`config.mk`:
```
export PLATFORM = asap7
export DESIGN_NAME = serial_receiver
export DESIGN_NICKNAME = d
export VERILOG_FILES = /design/src/rtl/serial_receiver.sv
export SDC_FILE = /design/constraint.sdc
export NUM_CORES = 1
export LEC_CHECK = 0
export ABC_AREA = 0
export BUFFER_PORTS_ARGS = -buffer_cell BUFx4_ASAP7_75t_R
export CORE_ASPECT_RATIO = 1.4
export CORE_MARGIN = 0.5
export CORE_UTILIZATION = 50
export CORNER = TC
export DETAILED_ROUTE_END_ITERATION = 10
export PLACE_DENSITY = 0.7
export SYNTH_ARGS = -nofsm -noshare
export SYNTH_HDL_FRONTEND = slang
export SYNTH_SLANG_ARGS = --single-unit
export TNS_END_PERCENT = 20
```
`constraint.sdc`:
```
# times in ps, capacitances in fF
create_clock -name sysclk -period 880 [get_ports sysclk]
set_input_delay 176 -clock sysclk [delete_from_list [all_inputs] [get_ports sysclk]]
set_output_delay 176 -clock sysclk [all_outputs]
set_load 2 [all_outputs]
```
`src/rtl/serial_receiver.sv`:
```
// serial_receiver: 8N1 asynchronous serial deserializer with a one-deep
// holding register, valid/ack handshake, framing-error pulse and sticky overrun.
module serial_receiver #(
  parameter int unsigned CLKS_PER_BIT = 10417,
  parameter int unsigned CNT_W        = 14
) (
  input  logic       sysclk,
  input  logic       reset,
  input  logic       serialIn,
  input  logic       rd_ack,
  output logic [7:0] data,
  output logic       valid,
  output logic       frame_err,
  output logic       overrun,
  output logic       busy
);

  localparam int unsigned     HALF_BIT  = CLKS_PER_BIT / 2;
  localparam logic [CNT_W-1:0] HALF_LAST = CNT_W'(HALF_BIT - 1);
  localparam logic [CNT_W-1:0] BIT_LAST  = CNT_W'(CLKS_PER_BIT - 1);
  localparam logic [CNT_W-1:0] CNT_ONE   = CNT_W'(1);

  typedef enum logic [2:0] {
    S_IDLE,
    S_START,
    S_DATA,
    S_STOP,
    S_BREAK
  } state_t;

  state_t           state_q, state_d;
  logic [CNT_W-1:0] cnt_q, cnt_d;
  logic [2:0]       bit_idx_q, bit_idx_d;
  logic [7:0]       shift_q, shift_d;
  logic [7:0]       data_q, data_d;
  logic             valid_q, valid_d;
  logic             frame_err_q, frame_err_d;
  logic             overrun_q, overrun_d;
  logic             busy_q, busy_d;
  logic             sync1_q, sync1_d;
  logic             sync2_q, sync2_d;
  logic             rx;
  logic             good_byte;

  // Two-flop synchronizer; rx is the only view of the line used below.
  always_comb begin
    sync1_d = serialIn;
    sync2_d = sync1_q;
  end

  assign rx = sync2_q;

  // Frame sequencing: start validation, mid-bit sampling, stop check, break wait.
  always_comb begin
    state_d     = state_q;
    cnt_d       = cnt_q + CNT_ONE;
    bit_idx_d   = bit_idx_q;
    shift_d     = shift_q;
    frame_err_d = 1'b0;
    good_byte   = 1'b0;

    case (state_q)
      S_IDLE: begin
        cnt_d = '0;
        if (!rx) begin
          state_d = S_START;
        end
      end

      S_START: begin
        if (cnt_q == HALF_LAST) begin
          cnt_d = '0;
          if (!rx) begin
            state_d   = S_DATA;
            bit_idx_d = 3'd0;
          end else begin
            // Start bit did not survive to its midpoint: line glitch.
            state_d = S_IDLE;
          end
        end
      end

      S_DATA: begin
        if (cnt_q == BIT_LAST) begin
          cnt_d     = '0;
          shift_d   = {rx, shift_q[7:1]};
          bit_idx_d = bit_idx_q + 3'd1;
          if (bit_idx_q == 3'd7) begin
            state_d = S_STOP;
          end
        end
      end

      S_STOP: begin
        if (cnt_q == BIT_LAST) begin
          cnt_d = '0;
          if (rx) begin
            good_byte = 1'b1;
            state_d   = S_IDLE;
          end else begin
            frame_err_d = 1'b1;
            state_d     = S_BREAK;
          end
        end
      end

      S_BREAK: begin
        // Held-low line is one error, not a stream of zero frames.
        cnt_d = '0;
        if (rx) begin
          state_d = S_IDLE;
        end
      end

      default: begin
        cnt_d   = '0;
        state_d = S_IDLE;
      end
    endcase

    busy_d = (state_d != S_IDLE);
  end

  // Holding register: a simultaneous load and ack keeps the new byte valid.
  always_comb begin
    data_d    = data_q;
    valid_d   = valid_q;
    overrun_d = overrun_q;

    if (good_byte) begin
      if (!valid_q || rd_ack) begin
        data_d  = shift_q;
        valid_d = 1'b1;
      end else begin
        overrun_d = 1'b1;
      end
    end else if (rd_ack) begin
      valid_d = 1'b0;
    end
  end

  // State and datapath registers with synchronous reset.
  always_ff @(posedge sysclk) begin
    if (reset) begin
      state_q     <= S_IDLE;
      cnt_q       <= '0;
      bit_idx_q   <= 3'd0;
      shift_q     <= 8'h00;
      data_q      <= 8'h00;
      valid_q     <= 1'b0;
      frame_err_q <= 1'b0;
      overrun_q   <= 1'b0;
      busy_q      <= 1'b0;
      sync1_q     <= 1'b1;
      sync2_q     <= 1'b1;
    end else begin
      state_q     <= state_d;
      cnt_q       <= cnt_d;
      bit_idx_q   <= bit_idx_d;
      shift_q     <= shift_d;
      data_q      <= data_d;
      valid_q     <= valid_d;
      frame_err_q <= frame_err_d;
      overrun_q   <= overrun_d;
      busy_q      <= busy_d;
      sync1_q     <= sync1_d;
      sync2_q     <= sync2_d;
    end
  end

  assign data      = data_q;
  assign valid     = valid_q;
  assign frame_err = frame_err_q;
  assign overrun   = overrun_q;
  assign busy      = busy_q;

endmodule

```
== Word level (Yosys, flattened, before mapping) ==
Index checks and enable logic that the tools add are counted.
Operators by class
  add/subtract/negate cells: 2
  eq/ne operators: 11
  muxes and demuxes: 23
  bitwise gates (word level): 3
  reductions and logical operators: 13
Operator list (count)
  $mux W3: 10
  $mux W14: 2
  $pmux W14 S2: 1
  $pmux W3 S5: 1
  $add A14 B1 Y14 const B: 1
  $eq A14 B13 Y1 const B: 1
  $eq A14 B14 Y1 const B: 1
  $reduce_and A2 Y1: 4
  $mux W1: 7
  $eq A3 B2 Y1 const B: 2
  $eq A3 B3 Y1 const B: 2
  $ne A2 B2 Y1 const B: 3
  $pmux W3 S2: 1
  $reduce_and A4 Y1: 1
  $reduce_bool A2 Y1: 2
  $add A3 B1 Y3 const B: 1
  $eq A3 B1 Y1 const B: 1
  $logic_not A3 Y1: 1
  $not A1 Y1: 3
  $reduce_bool A3 Y1: 1
  $reduce_or A3 Y1: 1
  $mux W2: 1
  $ne A2 B1 Y1 const B: 1
  $reduce_or A2 Y1: 1
  other kinds (2): 2
Storage, ports and cells
  bits in registers: 42
  input bits: 4
  output and inout bits: 12
  logic and storage cells: 63

== Depth between registers and ports, before layout ==
Gate-level depths: netlist of run 1.
  depth after elaboration: 5
  gate-level depth with buffers: 7
  gate-level depth less buffers: 5

== Least setup slack after synthesis of run 1 ==
OpenSTA, ideal clock, no wires.
  path type: input to register
  from: in rd_ack
  to: reg data_q[5] (netlist: data[5])
  library setup time: 20.1 ps
  arrival: 352.3 ps
  data required time: 859.9 ps
  slack: 507.5 ps
  stages on the path: 7
  buffers on the path: 2
  cells stage by stage: OR2x2 INVx1 OR5x1 BUFx2 BUFx2 NAND2x1 OA211x2
Between the ends
  longest elaborated chain between the ends: 2
RTL lines
  start: declaration: line 10  | input logic rd_ack,
  $logic_or A1 B1 Y1: line 131  | if (!valid_q || rd_ack) begin
  $reduce_and A2 Y1 (no line)
  end signal: assignment: line 161  | data_q <= data_d;
  end: declaration: line 35  | logic [7:0] data_q, data_d;
No other way between the ends.
A chain may end at the register's enable or synchronous reset.

==> impl_metrics.tcl, run 1 <==
set metrics [dict create \
    status "finished clean" \
    gp_congestion 0.5132 \
    synthTopCellsByCount "42 x DFFHQNx1, 36 x INVx1, 29 x NAND2x1, 17 x OA211x2, 15 x AND3x1" \
    drv_cap 0 \
    htreeDepth 2 \
    rsz0062_at_grt "no" \
    yosysMostFrequentCell "DFFHQNx1" \
    clock_path_buffers 2 \
    row_count 32 \
    crit_fanout 22 \
    cts_tree "built" \
    synth_nets 218 \
    synth_top_cell_by_area "DFFHQNx1" \
    avgSynthCellArea_um2 0.1288 \
    place_area_um2 30.30 \
    wire_per_inst_um 1.404 \
    cts.sinks 42 \
    syn_area_um2 27.56 \
    wirelength_um 410 \
    synthFlopType "DFFHQNx1" \
    grtUsageTotal 0.08052 \
    hold_class "flop to flop" \
    grt_max_degree 23 \
    setup_violations 0 \
    ant_nets 0 \
    antenna_cells 0 \
    hold_buffers 0 \
    cts_resized 0 \
    vias 1741 \
    slew_headroom 0.4556 \
    drtIter0Drc 56 \
    cp-end-kind "flop" \
    design_area_um2 31.42 \
    required_ps 920 \
    grt_pass1_vias 1675 \
    tightest_slew_ps 174.2 \
    synth_top_area_frac 0.4444 \
    start_kind "primary input" \
    dp_hpwl_um 302.4 \
    clk_pin_slew_ps 39 \
    p_leak_nw 30.11 \
    yosysSeqAreaShare 0.4444 \
    period_needed_ps 365.5 \
    die_w_um 7.274 \
    syn_to_final_growth_pct 14.02 \
    io_pins 16 \
    slew_violations 0 \
    core_area_um2 53.65 \
    cts-root-buf "BUFx2" \
    fin_crit_sh 0.4153 \
    fin_tns_setup_ps 0 \
    layout-drive-gt1-share 0.2895 \
    ys_types 26 \
    hold_violations 0 \
    clk_latency_ps 55 \
    first_pass_iters 2 \
    p_per_area_nw_per_um2 3238 \
    cts_made_buffers 5 \
    synthArstFlopShare 0 \
    grt_pass1_wl_um 728 \
    gr-total-overflow 0 \
    worstSetupPathType "primary input to flop" \
    nets 231 \
    syn-instance-count 214 \
    io_buffers 15 \
    synth_seq_cells 42 \
    fin_skew_ps 6.508 \
    peakVddDrop_v 0.0008681 \
    max_freq_mhz 2736 \
    route.detailed.drc 0 \
    floorplan.die_area_um2 71.17 \
    start_util 0.5136 \
    synthTopCellsByArea "DFFHQNx1 44%, NAND2x1 9.2%, OA211x2 7.2%" \
    yosysWarnings 1 \
    cts_setup_buffers 0 \
    fp.dieH_um 9.784 \
    worstPathArrival_ps 405 \
    via_per_inst 5.962 \
]
[sequential cells by signal, indices dropped and copies added (netlist names)]
signal     cells
cnt_q         14
data           8
shift_q        8
bit_idx_q      3
state_q        3
busy           1
frame_err      1
overrun        1
rx             1
sync1_q        1
valid          1
[worst max-delay path, stage by stage]
cell and delay [ps]:
BUFx4 29, INVx1 62, NAND2x1 31, AOI21x1 60
AND3x1 40
[cell families (layout without fill, tap and decap cells)]
family	Yosys count	count (layout)	synth area share
AOI/OAI and AO/OA	34	34	0.1481
and+or+nand+nor	89	89	0.3032
buffers and inverters	45	59	0.08095
xor gates and xnor gates	4	4	0.02328
DFF	42	42	0.4444
[power by group]
part | total, mW | switching (mW) | internal (mW)
Combinational | 0.00250 | 0.00144 | 0.00103
Sequential | 0.0567 | 0.000379 | 0.0563
Clock | 0.0425 | 0.0187 | 0.0238
Total | 0.102 | 0.0205 | 0.0812
[through the flow]
stage | total power, mW | cells | utilization | setup slack [ps] | hold slack [ps]
6_report | 0.1017 | 292 | 0.5856 | 514.5 | 39.28
5_1_grt | 0.1039 | 292 | 0.5856 | 504.7 | 41.43
4_1_cts | 0.1023 | 292 | 0.5856 | 514.0 | 39.86
3_5_place_dp | 0.06186 | 284 | 0.5647 | 452.3 | 46.36
3_3_place_gp | 0.06182 | 284 | 0.5647 | 457.5 | 46.31
2_1_floorplan | 0.06130 | 214 | - | 507.5 | 45.68
[path summary, 6_finish.rpt]
kind / start / end / slack, ps / cells past startpoint
worst min register to register: sync1_q / rx / 39 / 1
worst max-delay path: reset / cnt_q[12] / 515 / 5
worst min-delay path: sync1_q / rx / 39 / 1
worst max register to register: cnt_q[3] / cnt_q[13] / 534 / 5
[cell usage in the layout (no fill, tap or decap), types with 2 or more instances in the layout]
cell type,n
BUFx4,15
XOR2x2,2
OR2x2,11
AOI21x1,4
OA211x2,17
AND5x1,2
AO21x1,3
AND3x1,15
NAND2x1,29
INVx1,36
OA21x2,2
AND4x1,4
OR4x1,6
XNOR2x2,2
OR3x1,4
OAI21x1,4
OR5x1,8
AND2x2,7
DFFHQNx1,42
BUFx2,5
[routing by layer]
layer	routed length [µm]	global-route usage
M4	16	0.02017
M5	9	0.02638
M2	153	0.1685
M7	0	0
M6	0	0
M3	230	0.1745
[final cells by class]
cell class	instances	area (µm²)
fill	299	22.23
multi-input combinational	127	13.08
sequential	42	12.25
tap	64	1.866
inverter	36	1.575
timing repair buffer	15	1.531
clock buffer	8	1.123
Power figures use the tool's default switching activity.
==> run 2, diff against run 1 <==
Clock period 880 ps to 360 ps, I/O delays scaled along.
==> impl_metrics.tcl, run 2 (synthesis gave the netlist of run 1 again) <==
set metrics [dict create \
    final_cells 299 \
    htreeDepth 2 \
    final_cell_mix "42 x DFFHQNx1, 36 x INVx1, 29 x NAND2x1" \
    die_w_um 7.274 \
    gr-total-overflow 0 \
    hold_violations 0 \
    peakVddDrop_v 0.001829 \
    grtUsageTotal 0.07742 \
    worstPathArrival_ps 357 \
    required_ps 403 \
    gp_congestion 0.5154 \
    max_freq_mhz 3177 \
    crit_fanout 5 \
    drv_cap 0 \
    dp_slack_ps 48.63 \
    dp_cells 291 \
    cts_tree "built" \
    layout-drive-gt1-share 0.3106 \
    worst_r2r_path_depth 5 \
    grt_pass1_vias 1655 \
    syn_to_final_growth_pct 15.24 \
    cp-end-kind "flop" \
    start_kind "flop" \
    nets 238 \
    slew_violations 0 \
    io_buffers 15 \
    ff2ff_setup_slack_ps 45 \
    hold_path_depth 2 \
    fin_tns_setup_ps 0 \
    status "finished clean" \
    cts_resized 0 \
    fin_skew_ps 5.802 \
    via_per_inst 5.819 \
    cts_made_buffers 5 \
    fp.dieH_um 9.784 \
    cts-root-buf "BUFx2" \
    core_area_um2 53.65 \
    route.detailed.drc 0 \
    worstSetupPathType "flop to flop" \
    cts_setup_buffers 0 \
    largest_register "cnt_q" \
    layout_commonest_cell "DFFHQNx1" \
    start_util 0.5136 \
    rsz0062_at_grt "no" \
    drtIter0Drc 35 \
    hold_class "primary input to flop" \
    largest_reg_flops 14 \
    floorplan.die_area_um2 71.17 \
    fin_crit_sh 0.8744 \
    slew_headroom 0.6843 \
    fillers 280 \
    io_pins 16 \
    tightest_slew_ps 101.0 \
    cts.sinks 42 \
    clk_pin_slew_ps 38 \
    dp_hpwl_um 298.9 \
    vias 1740 \
    p_leak_nw 30.98 \
    clk_latency_ps 55 \
    first_pass_iters 2 \
    ant_nets 0 \
    row_count 32 \
    grt_pass1_wl_um 688 \
    grt_max_degree 22 \
    setup_violations 0 \
    wirelength_um 401 \
    antenna_cells 0 \
    hold_buffers 0 \
    period_needed_ps 314.8 \
    p_per_area_nw_per_um2 7185 \
    clock_path_buffers 2 \
    worst_slack_ps 45.23 \
    wire_per_inst_um 1.341 \
]
## run 2: changes by cell type in the layout (fill, tap and decap cells not counted)
cell | before | now
BUFx10 | 1 | 2
BUFx24 | 1 | 0
BUFx3 | 0 | 7
BUFx4f | 1 | 0
INVx3 | 0 | 1
## run 2: power breakdown
part	switching (mW)	total (mW)	internal, mW
combinational	0.00381	0.00669	0.00287
clock	0.0445	0.0830	0.0385
sequential	0.000776	0.138	0.138
total	0.0491	0.228	0.179
## run 2: metrics by stage
stage	hold slack (ps)	power (mW)	area, µm²	util
2_1_floorplan	45.68	0.1498	27.56	-
3_3_place_gp	46.06	0.1516	30.91	0.5761
3_5_place_dp	46.54	0.1516	30.91	0.5761
4_1_cts	33.64	0.2296	31.76	0.5918
5_1_grt	32.39	0.2334	31.76	0.5918
6_report	34.85	0.2282	31.76	0.5918
## run 2: path summary, 6_finish.rpt
path / to / startpoint
setup reg to reg: cnt_q[13] / cnt_q[4]
setup / recovery: cnt_q[13] / cnt_q[4]
hold / removal: valid / reset
hold reg to reg: rx / sync1_q
## run 2: area by class of cell
cell class	instances	area (µm²)	area share
Clock buffer	7	0.7727	0.02433
Clock inverter	1	0.07290	0.002296
Inverter	36	1.575	0.04959
Multi-Input combinational cell	127	13.08	0.4118
Sequential cell	42	12.25	0.3857
Tap cell	64	1.866	0.05877
Timing Repair Buffer	22	2.143	0.06749
## run 2: critical path, stage by stage, from the launching register on
cell and delay, ps:
DFFHQNx1 71, OR5x1 57, OR5x1 63, OR5x1 57
XOR2x2 38, AND2x4 18
## run 2: layer usage
metal  up-vias  wire [µm]  global-route usage
M1         761          -                   -
M2         913        150              0.1553
M3          50        218              0.1657
M4          16         19             0.02445
M5           0         12             0.03058
M6           0          0                   0
M7           -          0                   0
==> run 3, diff against run 2 <==
Clock period 360 ps to 330 ps, I/O delays scaled along.
==> impl_metrics.tcl, run 3 (synthesis gave the netlist of run 1 again) <==
set metrics [dict create \
    antenna_cells 0 \
    p_int_mw 0.2169 \
    cts_made_buffers 5 \
    fin_tns_setup_ps 0 \
    status "finished clean" \
    cts-root-buf "BUFx2" \
    design_area_um2 32.38 \
    start_util 0.5136 \
    io_buffers 15 \
    route.detailed.drc 0 \
    cts_setup_buffers 0 \
    place_area_um2 31.26 \
    worstPathArrival_ps 349 \
    rsz0062_at_grt "no" \
    worstSetupPathType "flop to flop" \
    core_area_um2 53.65 \
    seq_power_share 0.556 \
    row_count 32 \
    die_w_um 7.274 \
    p_switching_mw 0.05467 \
    grtUsageTotal 0.07801 \
    slew_headroom 0.6889 \
    dp_hpwl_um 316.6 \
    cts.sinks 42 \
    layout-drive-gt1-share 0.3222 \
    p_per_area_nw_per_um2 8386 \
    drtIter0Drc 72 \
    max_freq_mhz 3251 \
    grt_pass1_wl_um 710 \
    p_leak_nw 32.28 \
    peakVddDrop_v 0.001897 \
    clock_path_buffers 2 \
    hold_class "primary input to flop" \
    tightest_slew_ps 99.55 \
    cp-end-kind "flop" \
    nets 242 \
    setup_violations 0 \
    cts_tree "built" \
    ant_nets 0 \
    largest_reg_flops 14 \
    largest_register "cnt_q" \
    sw_frac_of_total 0.2013 \
    hold_buffers 0 \
    clk_pin_slew_ps 38 \
    gp_congestion 0.5234 \
    cts_resized 0 \
    period_needed_ps 307.6 \
    p_comb_frac 0.027 \
    gr-total-overflow 0 \
    syn_to_final_growth_pct 17.51 \
    required_ps 372 \
    clk_latency_ps 55 \
    start_kind "flop" \
    slew_violations 0 \
    first_pass_iters 3 \
    final_cell_mix "42 x DFFHQNx1, 36 x INVx1, 29 x NAND2x1" \
    grt_pass1_vias 1728 \
    floorplan.die_area_um2 71.17 \
    drv_cap 0 \
    wirelength_um 415 \
    vias 1794 \
    fin_crit_sh 0.9321 \
    hold_violations 0 \
    fp.dieH_um 9.784 \
    fin_skew_ps 5.781 \
    io_pins 16 \
    layout_commonest_cell "DFFHQNx1" \
    grt_max_degree 22 \
    pwr-share-clk 0.417 \
    htreeDepth 2 \
    crit_fanout 6 \
    via_per_inst 5.921 \
    wire_per_inst_um 1.370 \
]
-- run 3: cell count changes in the layout (fill, tap and decap cells not counted), sizes merged --
cell / delta
BUF: +5
INV: -1
-- run 3: critical path, cell delays in order (launching register included) --
cell and delay [ps]:
DFFHQNx1 78, OR5x1 57, OR5x1 53, BUFx3 25, OR4x1 43, NAND2x1 13
AND3x1 26
-- run 3: layout make-up --
class	count	area (µm²)
fillers	314	21.27
flip-flops and latches	42	12.25
clock buffers	8	1.123
well taps	64	1.866
repair buffers	26	2.493
inverters	36	1.575
multi-input cells	127	13.08
-- run 3: layer usage --
layer / vias up / track usage / routed length (µm)
M7: - / 0 / 0
M6: 0 / 0 / 0
M5: 0 / 0.02518 / 9
M4: 13 / 0.01773 / 16
M3: 51 / 0.1732 / 236
M2: 961 / 0.1599 / 153
M1: 769 / - / -
-- run 3: metrics by stage --
step	power [mW]	utilization	std cells	hold slack [ps]	worst slack, ps
6_report	0.2716	0.6035	303	30.02	22.39
5_1_grt	0.2771	0.6035	303	28.52	15.04
4_1_cts	0.2731	0.6035	303	28.90	22.50
3_5_place_dp	0.1653	0.5826	295	46.34	25.23
3_3_place_gp	0.1653	0.5826	295	46.19	27.77
2_1_floorplan	0.1634	-	214	45.68	10.44
-- run 3: power by group through the flow --
stage	logic [mW]	registers [mW]	clock network, mW
after floorplan	0.00542	0.158	0
after global placement	0.00731	0.158	0
after detailed placement	0.00729	0.158	0
after CTS	0.00730	0.151	0.115
after global routing	0.00762	0.151	0.118
final	0.00724	0.151	0.113
-- run 3: path summary, 6_finish.rpt --
| path | to | cells past startpoint | slack, ps | start |
|---|---|---|---|---|
| worst max-delay path | cnt_q[12] | 6 | 22 | cnt_q[3] |
| worst min-delay path | valid | 2 | 30 | reset |
| worst min register to register | rx | 1 | 39 | sync1_q |
| worst max register to register | cnt_q[12] | 6 | 22 | cnt_q[3] |
